### src/rtl/uart_rx_param_if.sv
// Consumer-side bundle of the UART receiver: held word, per-word flags and the valid/ready handshake.
interface uart_rx_param_if #(
    parameter int DATA_BITS = 8
);
    logic [DATA_BITS-1:0] data;
    logic                 valid;
    logic                 ready;
    logic                 parity_err;
    logic                 frame_err;
    logic                 brk;
    logic                 overrun;
    logic                 ovr_clr;

    modport master (
        output data, valid, parity_err, frame_err, brk, overrun,
        input  ready, ovr_clr
    );

    modport slave (
        input  data, valid, parity_err, frame_err, brk, overrun,
        output ready, ovr_clr
    );
endinterface

### src/rtl/uart_rx_param.sv
// Parametrised UART receiver: rx synchroniser, oversampling bit timer with a 3-sample vote,
// configurable deframer and a one-entry valid/ready holding register with error flags.
module uart_rx_param #(
    parameter int CLK_DIV    = 4,
    parameter int OVERSAMPLE = 16,
    parameter int DATA_BITS  = 8,
    parameter int PARITY     = 0,
    parameter int STOP_BITS  = 1
) (
    input  logic            clk,
    input  logic            rst,
    input  logic            rx_i,
    uart_rx_param_if.master rx_if
);
    localparam int DIV_W = (CLK_DIV > 1) ? $clog2(CLK_DIV) : 1;
    localparam int OS_W  = $clog2(OVERSAMPLE);

    localparam logic [DIV_W-1:0] DIV_LAST  = DIV_W'(CLK_DIV - 1);
    localparam logic [OS_W-1:0]  OS_LAST   = OS_W'(OVERSAMPLE - 1);
    localparam logic [OS_W-1:0]  OS_PRE    = OS_W'(OVERSAMPLE / 2 - 1);
    localparam logic [OS_W-1:0]  OS_MID    = OS_W'(OVERSAMPLE / 2);
    localparam logic [OS_W-1:0]  OS_DEC    = OS_W'(OVERSAMPLE / 2 + 1);
    localparam logic [3:0]       BIT_LAST  = 4'(DATA_BITS - 1);
    localparam logic [3:0]       STOP_LAST = 4'(STOP_BITS - 1);

    typedef enum logic [2:0] {
        S_IDLE     = 3'd0,
        S_START    = 3'd1,
        S_DATA     = 3'd2,
        S_PARITY   = 3'd3,
        S_STOP     = 3'd4,
        S_BRK_WAIT = 3'd5
    } state_e;

    function automatic logic maj3(input logic a, input logic b, input logic c);
        return (a & b) | (a & c) | (b & c);
    endfunction

    function automatic logic exp_parity(input logic [DATA_BITS-1:0] w);
        return (PARITY == 1) ? ~(^w) : (^w);
    endfunction

    state_e               state_q, state_d;
    logic                 sync1_q, sync2_q;
    logic                 armed_q, armed_d;
    logic [DIV_W-1:0]     div_cnt_q, div_cnt_d;
    logic [OS_W-1:0]      os_cnt_q, os_cnt_d;
    logic [3:0]           bit_cnt_q, bit_cnt_d;
    logic [DATA_BITS-1:0] shift_q, shift_d;
    logic                 samp_pre_q, samp_pre_d;
    logic                 samp_mid_q, samp_mid_d;
    logic                 par_bit_q, par_bit_d;
    logic                 p_err_q, p_err_d;
    logic                 f_err_q, f_err_d;

    logic [DATA_BITS-1:0] data_q, data_d;
    logic                 valid_q, valid_d;
    logic                 pe_q, pe_d;
    logic                 fe_q, fe_d;
    logic                 brk_q, brk_d;
    logic                 ovr_q, ovr_d;

    logic rx_s, tick_s, dec_s, vote_s, brk_now_s;
    logic done_s, done_fe_s, done_brk_s, load_s;

    assign rx_s   = sync2_q;
    assign tick_s = (div_cnt_q == DIV_LAST);
    assign dec_s  = tick_s && (os_cnt_q == OS_DEC);
    assign vote_s = maj3(samp_pre_q, samp_mid_q, rx_s);
    // A break is recognised on the first stop bit only, with every earlier bit low.
    assign brk_now_s = (bit_cnt_q == 4'd0) && !vote_s &&
                       (shift_q == {DATA_BITS{1'b0}}) && ((PARITY == 0) || !par_bit_q);

    // Bit timer, majority sampler and deframing FSM next-state.
    always_comb begin
        state_d    = state_q;
        armed_d    = armed_q;
        div_cnt_d  = div_cnt_q;
        os_cnt_d   = os_cnt_q;
        bit_cnt_d  = bit_cnt_q;
        shift_d    = shift_q;
        samp_pre_d = samp_pre_q;
        samp_mid_d = samp_mid_q;
        par_bit_d  = par_bit_q;
        p_err_d    = p_err_q;
        f_err_d    = f_err_q;
        done_s     = 1'b0;
        done_fe_s  = f_err_q;
        done_brk_s = 1'b0;

        if ((state_q == S_IDLE) || (state_q == S_BRK_WAIT)) begin
            div_cnt_d = {DIV_W{1'b0}};
            os_cnt_d  = {OS_W{1'b0}};
        end else if (tick_s) begin
            div_cnt_d = {DIV_W{1'b0}};
            os_cnt_d  = (os_cnt_q == OS_LAST) ? {OS_W{1'b0}} : os_cnt_q + OS_W'(1);
            if (os_cnt_q == OS_PRE) begin
                samp_pre_d = rx_s;
            end else if (os_cnt_q == OS_MID) begin
                samp_mid_d = rx_s;
            end else begin
                samp_pre_d = samp_pre_q;
            end
        end else begin
            div_cnt_d = div_cnt_q + DIV_W'(1);
        end

        case (state_q)
            S_IDLE: begin
                // Only a fall seen after the line was high in IDLE counts as a start edge.
                if (armed_q && !rx_s) begin
                    state_d   = S_START;
                    armed_d   = 1'b0;
                    bit_cnt_d = 4'd0;
                    par_bit_d = 1'b0;
                    p_err_d   = 1'b0;
                    f_err_d   = 1'b0;
                end else begin
                    armed_d = armed_q | rx_s;
                end
            end
            S_START: begin
                if (dec_s) begin
                    state_d = vote_s ? S_IDLE : S_DATA;
                end else begin
                    state_d = S_START;
                end
            end
            S_DATA: begin
                if (dec_s) begin
                    shift_d = {vote_s, shift_q[DATA_BITS-1:1]};
                    if (bit_cnt_q == BIT_LAST) begin
                        bit_cnt_d = 4'd0;
                        state_d   = (PARITY != 0) ? S_PARITY : S_STOP;
                    end else begin
                        bit_cnt_d = bit_cnt_q + 4'd1;
                    end
                end else begin
                    state_d = S_DATA;
                end
            end
            S_PARITY: begin
                if (dec_s) begin
                    par_bit_d = vote_s;
                    p_err_d   = (vote_s != exp_parity(shift_q));
                    bit_cnt_d = 4'd0;
                    state_d   = S_STOP;
                end else begin
                    state_d = S_PARITY;
                end
            end
            S_STOP: begin
                if (dec_s) begin
                    if (brk_now_s) begin
                        done_s     = 1'b1;
                        done_fe_s  = 1'b1;
                        done_brk_s = 1'b1;
                        state_d    = S_BRK_WAIT;
                    end else if (bit_cnt_q == STOP_LAST) begin
                        done_s    = 1'b1;
                        done_fe_s = f_err_q | ~vote_s;
                        state_d   = S_IDLE;
                    end else begin
                        f_err_d   = f_err_q | ~vote_s;
                        bit_cnt_d = bit_cnt_q + 4'd1;
                    end
                end else begin
                    state_d = S_STOP;
                end
            end
            S_BRK_WAIT: begin
                if (rx_s) begin
                    state_d = S_IDLE;
                end else begin
                    state_d = S_BRK_WAIT;
                end
            end
            default: begin
                state_d = S_IDLE;
            end
        endcase
    end

    assign load_s = done_s && (!valid_q || rx_if.ready);

    // Holding register, handshake and sticky overrun next-state.
    always_comb begin
        data_d  = data_q;
        valid_d = valid_q;
        pe_d    = pe_q;
        fe_d    = fe_q;
        brk_d   = brk_q;
        ovr_d   = ovr_q;

        if (load_s) begin
            data_d  = shift_q;
            pe_d    = p_err_q;
            fe_d    = done_fe_s;
            brk_d   = done_brk_s;
            valid_d = 1'b1;
        end else if (valid_q && rx_if.ready) begin
            valid_d = 1'b0;
        end else begin
            valid_d = valid_q;
        end

        // A new drop has priority over a clear in the same cycle.
        if (done_s && !load_s) begin
            ovr_d = 1'b1;
        end else if (rx_if.ovr_clr) begin
            ovr_d = 1'b0;
        end else begin
            ovr_d = ovr_q;
        end
    end

    // All state; async reset abandons any frame in flight and idles the line high.
    always_ff @(posedge clk or posedge rst) begin
        if (rst) begin
            sync1_q    <= 1'b1;
            sync2_q    <= 1'b1;
            state_q    <= S_IDLE;
            armed_q    <= 1'b0;
            div_cnt_q  <= {DIV_W{1'b0}};
            os_cnt_q   <= {OS_W{1'b0}};
            bit_cnt_q  <= 4'd0;
            shift_q    <= {DATA_BITS{1'b0}};
            samp_pre_q <= 1'b1;
            samp_mid_q <= 1'b1;
            par_bit_q  <= 1'b0;
            p_err_q    <= 1'b0;
            f_err_q    <= 1'b0;
            data_q     <= {DATA_BITS{1'b0}};
            valid_q    <= 1'b0;
            pe_q       <= 1'b0;
            fe_q       <= 1'b0;
            brk_q      <= 1'b0;
            ovr_q      <= 1'b0;
        end else begin
            sync1_q    <= rx_i;
            sync2_q    <= sync1_q;
            state_q    <= state_d;
            armed_q    <= armed_d;
            div_cnt_q  <= div_cnt_d;
            os_cnt_q   <= os_cnt_d;
            bit_cnt_q  <= bit_cnt_d;
            shift_q    <= shift_d;
            samp_pre_q <= samp_pre_d;
            samp_mid_q <= samp_mid_d;
            par_bit_q  <= par_bit_d;
            p_err_q    <= p_err_d;
            f_err_q    <= f_err_d;
            data_q     <= data_d;
            valid_q    <= valid_d;
            pe_q       <= pe_d;
            fe_q       <= fe_d;
            brk_q      <= brk_d;
            ovr_q      <= ovr_d;
        end
    end

    assign rx_if.data       = data_q;
    assign rx_if.valid      = valid_q;
    assign rx_if.parity_err = pe_q;
    assign rx_if.frame_err  = fe_q;
    assign rx_if.brk        = brk_q;
    assign rx_if.overrun    = ovr_q;
endmodule

### src/flat_wrapper.sv
// flat-port wrapper written by rule: the top's interface ports become plain ports
module uart_rx_param_flat 
#(
    parameter int CLK_DIV    = 4,
    parameter int OVERSAMPLE = 16,
    parameter int DATA_BITS  = 8,
    parameter int PARITY     = 0,
    parameter int STOP_BITS  = 1
)
  (clk, rst, rx_i, rx_if_data, rx_if_valid, rx_if_parity_err, rx_if_frame_err, rx_if_brk, rx_if_overrun, rx_if_ready, rx_if_ovr_clr);
  uart_rx_param_if #(.DATA_BITS(DATA_BITS)) rx_if_i ();
  input  logic clk;
  input  logic rst;
  input  logic rx_i;
  output wire logic [$bits(rx_if_i.data)-1:0] rx_if_data;
  output wire logic [$bits(rx_if_i.valid)-1:0] rx_if_valid;
  output wire logic [$bits(rx_if_i.parity_err)-1:0] rx_if_parity_err;
  output wire logic [$bits(rx_if_i.frame_err)-1:0] rx_if_frame_err;
  output wire logic [$bits(rx_if_i.brk)-1:0] rx_if_brk;
  output wire logic [$bits(rx_if_i.overrun)-1:0] rx_if_overrun;
  input wire logic [$bits(rx_if_i.ready)-1:0] rx_if_ready;
  input wire logic [$bits(rx_if_i.ovr_clr)-1:0] rx_if_ovr_clr;
  assign rx_if_data = rx_if_i.data;
  assign rx_if_valid = rx_if_i.valid;
  assign rx_if_parity_err = rx_if_i.parity_err;
  assign rx_if_frame_err = rx_if_i.frame_err;
  assign rx_if_brk = rx_if_i.brk;
  assign rx_if_overrun = rx_if_i.overrun;
  assign rx_if_i.ready = rx_if_ready;
  assign rx_if_i.ovr_clr = rx_if_ovr_clr;
  uart_rx_param #(.CLK_DIV(CLK_DIV), .OVERSAMPLE(OVERSAMPLE), .DATA_BITS(DATA_BITS), .PARITY(PARITY), .STOP_BITS(STOP_BITS)) u_core (.clk(clk), .rst(rst), .rx_i(rx_i), .rx_if(rx_if_i));
endmodule
### config.mk
export PLATFORM = asap7
export DESIGN_NAME = uart_rx_param_flat
export DESIGN_NICKNAME = d
export VERILOG_FILES = /design/src/rtl/uart_rx_param_if.sv /design/src/rtl/uart_rx_param.sv /design/src/flat_wrapper.sv
export SDC_FILE = /design/constraint.sdc
export NUM_CORES = 1
export LEC_CHECK = 0
export ABC_AREA = 1
export BUFFER_PORTS_ARGS = -buffer_cell BUFx2_ASAP7_75t_R
export CAP_MARGIN = 15
export CELL_PAD_IN_SITES_DETAIL_PLACEMENT = 1
export CELL_PAD_IN_SITES_GLOBAL_PLACEMENT = 1
export CORE_AREA = 1.5 1.5 12.3 10.4
export CORNER = TC
export CTS_CLUSTER_SIZE = 8
export DETAILED_ROUTE_END_ITERATION = 8
export DIE_AREA = 0 0 13.8 11.9
export PLACE_DENSITY_LB_ADDON = 0.1
export REMOVE_ABC_BUFFERS = 1
export SLEW_MARGIN = 15
export SYNTH_ARGS = -nofsm -noshare
export SYNTH_HDL_FRONTEND = slang
export SYNTH_SLANG_ARGS = --single-unit
### constraint.sdc
# times in ps, capacitances in fF
create_clock -name clk -period 340 [get_ports clk]
set_input_delay 51 -clock clk [delete_from_list [all_inputs] [get_ports clk]]
set_output_delay 51 -clock clk [all_outputs]
set_load 2 [all_outputs]
# Word-level counts from Yosys, hierarchy flattened
# Index checks and enable logic that the tools add are counted.
# Widths: inputs -> output; s select.
op_classes:
  n_addsub: 3
  muxes: 47
  n_bitwise: 10
  n_eq_ne: 20
  n_reduce_logical: 30
op_table:
  columns: ["op", "count"]
  rows:
  - ["$mux 4", 10]
  - ["$mux 3", 9]
  - ["$mux 1", 21]
  - ["$pmux 3 s6", 1]
  - ["$pmux 4 s4", 1]
  - ["$eq 4x4->1 const B", 3]
  - ["$reduce_bool 2->1", 5]
  - ["$reduce_and 3->1", 3]
  - ["$add 4x1->4 const B", 2]
  - ["$eq 4x3->1 const B", 2]
  - ["$logic_not 8->1", 1]
  - ["$reduce_xor 8->1", 1]
  - ["$logic_and 1x1->1", 7]
  - ["$reduce_and 7->1", 1]
  - ["$eq 3x2->1 const B", 2]
  - ["$eq 3x3->1 const B", 2]
  - ["$mux 2", 3]
  - ["$ne 2x1->1 const B", 3]
  - ["$ne 2x2->1 const B", 3]
  - ["$reduce_and 5->1", 1]
  - ["$logic_not 1->1", 4]
  - ["$logic_not 4->1", 1]
  - ["$ne 4x4->1 const B", 1]
  - ["$or 1x1->1", 4]
  - ["other kinds (13)", 19]
totals:
  reg_bits: 41
  inputBits: 5
  wordCells: 128
  out_inout_bits: 13

# Logic depth before layout (Yosys ltp)
# Gate-level depths: netlist (run 1).
depth:
  ltp_word: 13
  ltp_mapped: 8
  depth_no_buf: 8

# Worst setup path after synthesis (run 1)
# OpenSTA, ideal clock, no wires.
synth_path:
  path_kind: "flip-flop to flip-flop"
  startpoint: "register u_core.state_q[0]"
  endpoint: "register u_core.bit_cnt_q[0]"
  required_time_ps: 316.5
  setup_ps: 23.5
  path_buffers: 0
  path_slack_ps: 61.1
  path_stages_with_launch: 8
  arrival_time_ps: 255.4
  synth_period_minus_slack_ps: 278.9
  path_cell_list: "DFFASRHQNx1 -> NAND2x2 -> NOR2x2 -> NAND2x2 -> NAND2x2 -> AOI21x1 -> NAND3x1 -> NAND2x2"
synth_via:
  elab_chain_cells: 3
  word_cells_on_any_way: 13
  classes_between: "9 x eq/ne; 1 x mux; 3 x reduce/logical"
synth_lines:
  columns: ["element", "line_no", "rtl"]
  rows:
  - ["start: declaration", "uart_rx_param.sv:43", "state_e state_q, state_d;"]
  - ["start signal: assignment", "uart_rx_param.sv:242", "state_q <= state_d;"]
  - ["$eq 3x3->1 (tied with other cells)", "uart_rx_param.sv:108", "case (state_q)"]
  - ["$ne 2x1->1 (no source line) (tied with other cells)", null, null]
  - ["$reduce_and 7->1 (no source line)", null, null]
  - ["end signal: assignment", "uart_rx_param.sv:246", "bit_cnt_q <= bit_cnt_d;"]
  - ["end: declaration", "uart_rx_param.sv:48", "logic [3:0] bit_cnt_q, bit_cnt_d;"]
# Parallel ways exist; a longest one is shown, timed or not.
# A chain may end at the register's enable or synchronous reset.

# Worst setup path in the final report (run 1)
layout_path:
  startpoint: "register u_core.state_q[0]"
  endpoint: "register u_core.bit_cnt_q[2]"
# The elaborated chain is that of the path after synthesis.

==> metrics.txt, run 1 <==
Root Driver=BUFx4; most frequent cells in the layout=46 x INVx1, 41 x DFFASRHQNx1, 41 x TIEHIx1; leakage power=0.0274 uW; top post-synthesis cells by area=DFFASRHQNx1 43%, OAI21x1 8.1%, NOR2x1 7.7%, NAND2x1 7.0%, INVx1 5.6%; gr ovfl total=0; top-area cell type share of the netlist area=43.0%; Mapped Area=36.1 um2; WP data required=380 ps; Clk Latency, worst-skew pair=56 ps; drt pass-1 iters=2; clk slew on worst S/H paths=24 ps; Top delay family on crit path=simple AND/OR/NAND/NOR gates; cts-stage hold buffer count=1; TritonCTS clock tree=done; CTS Buf Count=5; vias in the first global route=2189; Iter 0 DRT Violations=16; share of cells above drive strength 1=19.3%; Synth Flop Type=DFFASRHQNx1; htree depth=2; xor and xnor area share after synthesis=3.55%; PD cells=10800 mW/mm2; CP dominant cell by count=NAND2x2; FFs w/ async S/R, synth=100%; setup TNS=0 ps; Antenna diodes=0; # setup viols final=0; Hold Crit Class=input port to flip-flop; kind of critical path=flip-flop to flip-flop; Placement Setup Slack=40.6 ps; DP HPWL=492 um; CTS resizes=0; Max-Cap Viols=0; Slew headroom=64.1%; critical path capture point type=flip-flop; Fillers=625; Final Max Tran Viols=0; via count=2190; slowest CP cell=DFFASRHQNx1; std cell rows=32; worst vdd ir=3.30 mV; adder-cell share of the synthesized area=0.363%; CP max stage delay=86 ps; register area share after synthesis=43.0%; Worst Tran Pin Value=115 ps; crit path cell chain=NAND2x2, NOR2x2, NAND2x2, NAND2x2, AOI21x1, NAND3x1, NAND2x2; main combinational cell family by area after synthesis=simple AND/OR/NAND/NOR gates; largest net degree at the start of global routing=32; startpoint types=flip-flop; Simple-Gate Fraction of Synth Area=28.4%; area delta synth->final=15.6%; I/O Buffers=17; crit path time final=298 ps; crit path buf inv count=0; WL per Instance=1.62 um; WP data arrival=338 ps; Worst Skew=3.54 ps; core area=92.8 um2; starting density of the core=38.9%; # IOs=18; die area=164 um2; commonest non-fill, non-tap cell in the layout=INVx1; final net count=325; drt drc=0; Die Y=11.9 um; Placer Congestion=0.519; DIE WIDTH=13.8 um; Vias/cell=5.69; CTS Buffer Depth=2; cell taking the most area after synthesis=DFFASRHQNx1; worst hold slack=9.75 ps; Yosys reg bits=41; Syn Inst Count=259; f_max=3350 MHz; unrepaired setup endpoints after global routing=false; global-route wire length before repair=1070 um; PnR worst setup slack=41.6 ps; endpoints failing hold=0; status=completed; final WL=625 um; Synthesis Warnings=1; DRT antenna net count=0; Avg Cell Area, Syn=0.140 um2; fin crit share=87.8%; GRT Total Usage=4.98%; count of cell types in the netlist=33; compound-cell area share of the yosys netlist=17.0%; critical path peak fanout=5; Sink Count=41; buffer count from post-CTS setup fixing=0
where the power goes:
part           switching (uW)  internal, uW  total [uW]  leakage, uW
logic                     143          63.4         206       0.0196
registers                21.4           124         145      0.00650
clock network            45.9          54.1        99.9      0.00128
Yosys cell counts, types with 2 or more instances:
cell / n
AND2x2: 3
OAI21x1: 25
NOR2x1: 32
XOR2x2: 7
INVx1: 46
BUFx2: 4
AO21x1: 14
NOR2x2: 5
NAND3x1: 7
DFFASRHQNx1: 41
AOI21x1: 10
OR3x1: 3
AND3x1: 5
INVx2: 2
NAND2x1: 29
NAND2x2: 9
kinds of logic after synthesis:
| logic type | Yosys count |
|---|---|
| compound gates | 55 |
| buf+inv | 55 |
| flops | 41 |
| other cells | 1 |
| fa+ha+maj | 1 |
| xor+xnor | 8 |
| simple gates | 98 |
flip-flops by register name (all words and copies together) (netlist names), 2 cells and up:
signal / flops
u_core.shift_q: 8
u_core.div_cnt_q: 2
u_core.state_q: 3
u_core.bit_cnt_q: 4
u_core.rx_if.data: 8
u_core.os_cnt_q: 4
final timing paths:
check	from	slack, ps	cells past startpoint	endpoint
hold reg to reg	u_core.sync1_q	48	1	u_core.rx_s
max in group asynchronous	rst	228	3	u_core.samp_mid_q
setup reg to reg	u_core.state_q[0]	42	7	u_core.bit_cnt_q[2]
setup / recovery	u_core.state_q[0]	42	7	u_core.bit_cnt_q[2]
min in group asynchronous	rst	16	2	u_core.armed_q
hold / removal	rx_i	10	2	u_core.sync1_q
routing by layer:
metal,global-route usage (%),up-vias,wire [um]
M3,9.41,65,280
M6,0,0,0
M7,0,-,0
M1,-,881,-
M4,1.57,9,37
M5,0.837,0,8
M2,12.4,1235,298
stage by stage:
stage / util, % / power [uW] / cells / cell area, um2
6_report: 45.0 / 451 / 385 / 41.8
2_1_floorplan: - / 331 / 294 / 37.5
5_1_grt: 45.0 / 472 / 385 / 41.8
3_3_place_gp: 43.8 / 354 / 376 / 40.7
4_1_cts: 45.0 / 456 / 385 / 41.8
3_5_place_dp: 43.8 / 355 / 376 / 40.7
layout make-up:
type / count / area [um2] / area share, %
clock buffer: 8 / 0.991 / 2.37
inverter: 50 / 2.32 / 5.55
multi-input combinational: 162 / 17.8 / 42.6
sequential: 41 / 15.5 / 37.2
tap: 64 / 1.87 / 4.47
tie: 41 / 1.79 / 4.29
timing repair buffer: 19 / 1.46 / 3.49
(Power assumes the default switching activity.)
==> inputs of run 2 (changes only) <==
Settings changed: GPL_TIMING_DRIVEN from default to 0.
==> run 2 against run 1 <==
Effect of this change:
- critical endpoint unchanged
- global-route usage is essentially flat
- sequential share of layout area shrank 0.052 points
- combinational power is essentially flat
- via count shrank 0.91%
- highest routed layer unchanged
- count of clock-buffer cells in the layout shrank 2
- die area is the same
- worst hold slack lost 0.28 ps
==> metrics.txt, run 2 (same netlist as run 1, synthesis figures left out) <==
power share of the clock group=20.2%; DIE WIDTH=13.8 um; Pwr Total=442 uW; DP HPWL=481 um; # IOs=18; buffer count from post-CTS setup fixing=0; Switching Share=48.2%; Iter 0 DRT Violations=59; CTS Buf Count=5; Slew headroom=63.5%; area delta synth->final=15.7%; unrepaired setup endpoints after global routing=false; CTS resizes=0; Max-Cap Viols=0; critical path capture point type=flip-flop; CP max stage delay=87 ps; drt drc=0; TritonCTS clock tree=done; HP Start=rx_i; crit path buf inv count=0; Worst Skew=4.43 ps; commonest non-fill, non-tap cell in the layout=INVx1; Die Y=11.9 um; drt pass-1 iters=3; starting density of the core=38.9%; kind of critical path=flip-flop to flip-flop; gr ovfl total=0; DR WL M4=32 um; Top delay family on crit path=simple AND/OR/NAND/NOR gates; fin crit share=88.8%; DRT antenna net count=0; global-route wire length before repair=1070 um; via count=2170; # setup viols final=0; std cell rows=32; final net count=325; Combinational Power Share=47.0%; CP dominant cell by count=NAND2x2; htree depth=2; Final Max Tran Viols=0; Antenna diodes=0; Hold Crit Class=input port to flip-flop; final WL=620 um; R2R Path Start=u_core.state_q[0]; status=completed; critical path peak fanout=5; Placer Congestion=0.518; Vias/cell=5.64; f_max=3310 MHz; die area=164 um2; DRT M2 WL=283 um; Worst R2R End=u_core.bit_cnt_q[2]; Worst Tran Pin Value=117 ps; setup TNS=0 ps; cts-stage hold buffer count=1; WL per Instance=1.61 um; most frequent cells in the layout=45 x INVx1, 41 x DFFASRHQNx1, 41 x TIEHIx1; Worst Hold Depth=2; crit path cell chain=NAND2x2, NOR2x2, NAND2x2, NAND2x2, AOI21x1, NAND3x1, NAND2x2; PD cells=10600 mW/mm2; startpoint types=flip-flop; endpoints failing hold=0; Pint=229 uW; worst vdd ir=2.72 mV; clk slew on worst S/H paths=25 ps; slowest CP cell=DFFASRHQNx1; Net Sw Power=213 uW; Clk Latency, worst-skew pair=57 ps; WP data required=381 ps; Flop pwr share=32.8%; largest net degree at the start of global routing=25; GRT Total Usage=4.95%; vias in the first global route=2155; core area=92.8 um2; hold endpoint=u_core.sync1_q; crit path time final=302 ps; M3 wire len=296 um; CTS Buffer Depth=2; Reg2Reg Setup Slack=38 ps; R2R cell count=7; WP data arrival=343 ps; leakage power=0.0275 uW; I/O Buffers=17; Fillers=647; share of cells above drive strength 1=19.6%; Root Driver=BUFx4; Sink Count=41
## run 2: changes by cell type in the layout (fill, tap and decap cells not counted), sizes merged
| cell | before | now |
|---|---|---|
| INV | 50 | 52 |
| BUF | 27 | 25 |
## run 2: layout make-up
class / count / area [um2] / area share, %
multi-input combinational: 162 / 17.8 / 42.6
clock inverter: 2 / 0.146 / 0.349
tap: 64 / 1.87 / 4.46
timing repair buffer: 19 / 1.63 / 3.90
clock buffer: 6 / 0.714 / 1.71
tie: 41 / 1.79 / 4.29
sequential: 41 / 15.5 / 37.2
inverter: 50 / 2.33 / 5.58
## run 2: metrics by stage
stage               utilization [%]  cell area [um2]  hold WS [ps]  std cells  setup WS [ps]
floorplan                         -             37.5          40.6        294           61.1
global placement               43.7             40.6          49.0        375           36.8
detailed placement             44.0             40.9          49.2        376           35.9
CTS                            45.1             41.8          7.84        385           37.4
global route                   45.1             41.8          4.36        385           25.9
finish                         45.1             41.8          9.46        385           38.2
## run 2: power by group through the flow
| stage | clock network, uW | registers (uW) | logic [uW] |
|---|---|---|---|
| 3_3_place_gp | 0 | 148 | 205 |
| 5_1_grt | 97.5 | 147 | 221 |
| 6_report | 89.5 | 145 | 208 |
| 4_1_cts | 92.9 | 145 | 209 |
| 3_5_place_dp | 0 | 149 | 208 |
| 2_1_floorplan | 0 | 146 | 185 |
## run 2: worst max-delay path by stage
stage / startpoint / end / slack [ps] / cells past startpoint
detailed placement: u_core.state_q[0] / u_core.bit_cnt_q[2] / 36 / 7
CTS: u_core.state_q[0] / u_core.bit_cnt_q[0] / 37 / 7
global route: u_core.state_q[0] / u_core.bit_cnt_q[0] / 26 / 7
finish: u_core.state_q[0] / u_core.bit_cnt_q[2] / 38 / 7
global placement: u_core.state_q[0] / u_core.bit_cnt_q[2] / 37 / 7
floorplan: u_core.state_q[0] / u_core.bit_cnt_q[0] / 61 / 7
## run 2: layer usage
layer	track usage, %	up-vias	part of all wire [%]
M1	-	881	-
M2	12.0	1226	46
M3	9.58	54	48
M4	1.71	9	5.2
M5	0.811	0	0.97
M6	0	0	0
M7	0	-	0
==> inputs of run 3 (changes only) <==
Settings changed: PLACE_DENSITY_LB_ADDON 0.1 to 0.2.
==> run 3 against run 2 <==
Effect of this change:
- power is 0.69% lower
- setup slack worse by 0.65 ps
- cell area stayed put
- via count is 0.28% lower
- worst hold slack worse by 0.18 ps
- count of clock-buffer cells in the layout stayed put
- core utilization stayed put
- register-to-register slack hardly changed
- largest cell class unchanged
==> metrics.txt, run 3 (same netlist as run 1, synthesis figures left out) <==
status=completed; Die Y=11.9 um; # IOs=18; DR WL M4=22 um; Antenna diodes=0; DRT M2 WL=278 um; Multi-input gate area=17.8 um2; power share of the clock group=20.3%; I/O Buffers=17; final net count=325; endpoints failing hold=0; PD cells=10500 mW/mm2; worst hold slack=9.29 ps; core area=92.8 um2; WP data required=381 ps; kind of critical path=flip-flop to flip-flop; clk slew on worst S/H paths=25 ps; final WL=585 um; unrepaired setup endpoints after global routing=false; Combinational Power Share=46.7%; Slew headroom=63.0%; starting density of the core=38.9%; leakage power=0.0275 uW; worst vdd ir=2.74 mV; Iter 0 DRT Violations=49; cts-stage hold buffer count=1; R2R cell count=7; Placed Instances=376; Net Sw Power=210 uW; die area=164 um2; largest net degree at the start of global routing=25; Switching Share=47.8%; GRT Total Usage=4.61%; Clk Latency, worst-skew pair=58 ps; DRT antenna net count=0; Worst R2R End=u_core.bit_cnt_q[3]; Max-Cap Viols=0; share of cells above drive strength 1=19.6%; CTS Buf Count=5; Fillers=609; setup TNS=0 ps; Placer Congestion=0.530; Worst Tran Pin Value=118 ps; area delta synth->final=15.7%; gr ovfl total=0; DP HPWL=472 um; fin crit share=88.9%; drt pass-1 iters=2; crit path time final=302 ps; Hold Crit Class=input port to async pin; Post-Place Cell Area=40.9 um2; Vias/cell=5.62; Non-Filler Instances=385; commonest non-fill, non-tap cell in the layout=INVx1; vias in the first global route=2060; Flop pwr share=33.0%; std cell rows=32; Worst Skew=4.61 ps; Top Metal Used=M5; drt drc=0; # setup viols final=0; WL per Instance=1.52 um; f_max=3310 MHz; Sequential cell area=15.5 um2; CTS Buffer Depth=2; Reg2Reg Setup Slack=38 ps; buffer count from post-CTS setup fixing=0; CTS resizes=0; global-route wire length before repair=996 um; startpoint types=flip-flop; M3 wire len=276 um; via count=2164; Design Area, Final=41.8 um2; critical path capture point type=flip-flop; Pint=229 uW; Final Max Tran Viols=0; DIE WIDTH=13.8 um; TritonCTS clock tree=done; R2R Path Start=u_core.state_q[0]; WP data arrival=343 ps; critical path peak fanout=5; Root Driver=BUFx4; most frequent cells in the layout=45 x INVx1, 41 x DFFASRHQNx1, 41 x TIEHIx1; htree depth=2; Sink Count=41
## run 3: cell counts in the layout (fill, tap and decap cells not counted)
Identical to the previous run, type by type.
## run 3: per-stage QoR
stage               power (uW)  utilization, %  setup WS, ps
floorplan                  331               -          61.1
global placement           352            43.7          37.1
detailed placement         354            44.0          36.4
CTS                        444            45.1          37.0
global route               460            45.1          25.4
finish                     439            45.1          37.6
## run 3: how the worst max path moves through the flow
stage / start / end / depth (start not counted)
after global placement: u_core.state_q[0] / u_core.bit_cnt_q[2] / 7
after global routing: u_core.state_q[0] / u_core.bit_cnt_q[2] / 7
final: u_core.state_q[0] / u_core.bit_cnt_q[3] / 7
after detailed placement: u_core.state_q[0] / u_core.bit_cnt_q[2] / 7
after CTS: u_core.state_q[0] / u_core.bit_cnt_q[0] / 7
after floorplan: u_core.state_q[0] / u_core.bit_cnt_q[0] / 7
## run 3: area by class of cell
type	instances	area share, %
clock buffers	6	1.71
clock inverters	2	0.349
inverters	50	5.58
multi-input cells	162	42.6
flip-flops and latches	41	37.2
well taps	64	4.46
tie cells	41	4.29
repair buffers	19	3.90
## run 3: routing by layer
layer	global-route usage (%)	vias up
M7	0	-
M6	0	0
M5	0.685	0
M4	1.68	10
M3	8.94	40
M2	11.1	1233
M1	-	881
## run 3: critical path: stages, from the launching register on
cell	delay, ps
DFFASRHQNx1	87
NAND2x2	40
NOR2x2	27
NAND2x2	30
NAND2x2	14
AOI21x1	43
NAND3x1	28
NAND2x2	15
## run 3: power by group through the flow
stage               clock network, uW  logic [uW]  registers, uW
floorplan                           0         185            146
global placement                    0         204            148
CTS                              92.1         206            145
detailed placement                  0         205            148
global route                     96.2         217            147
finish                           89.0         205            145
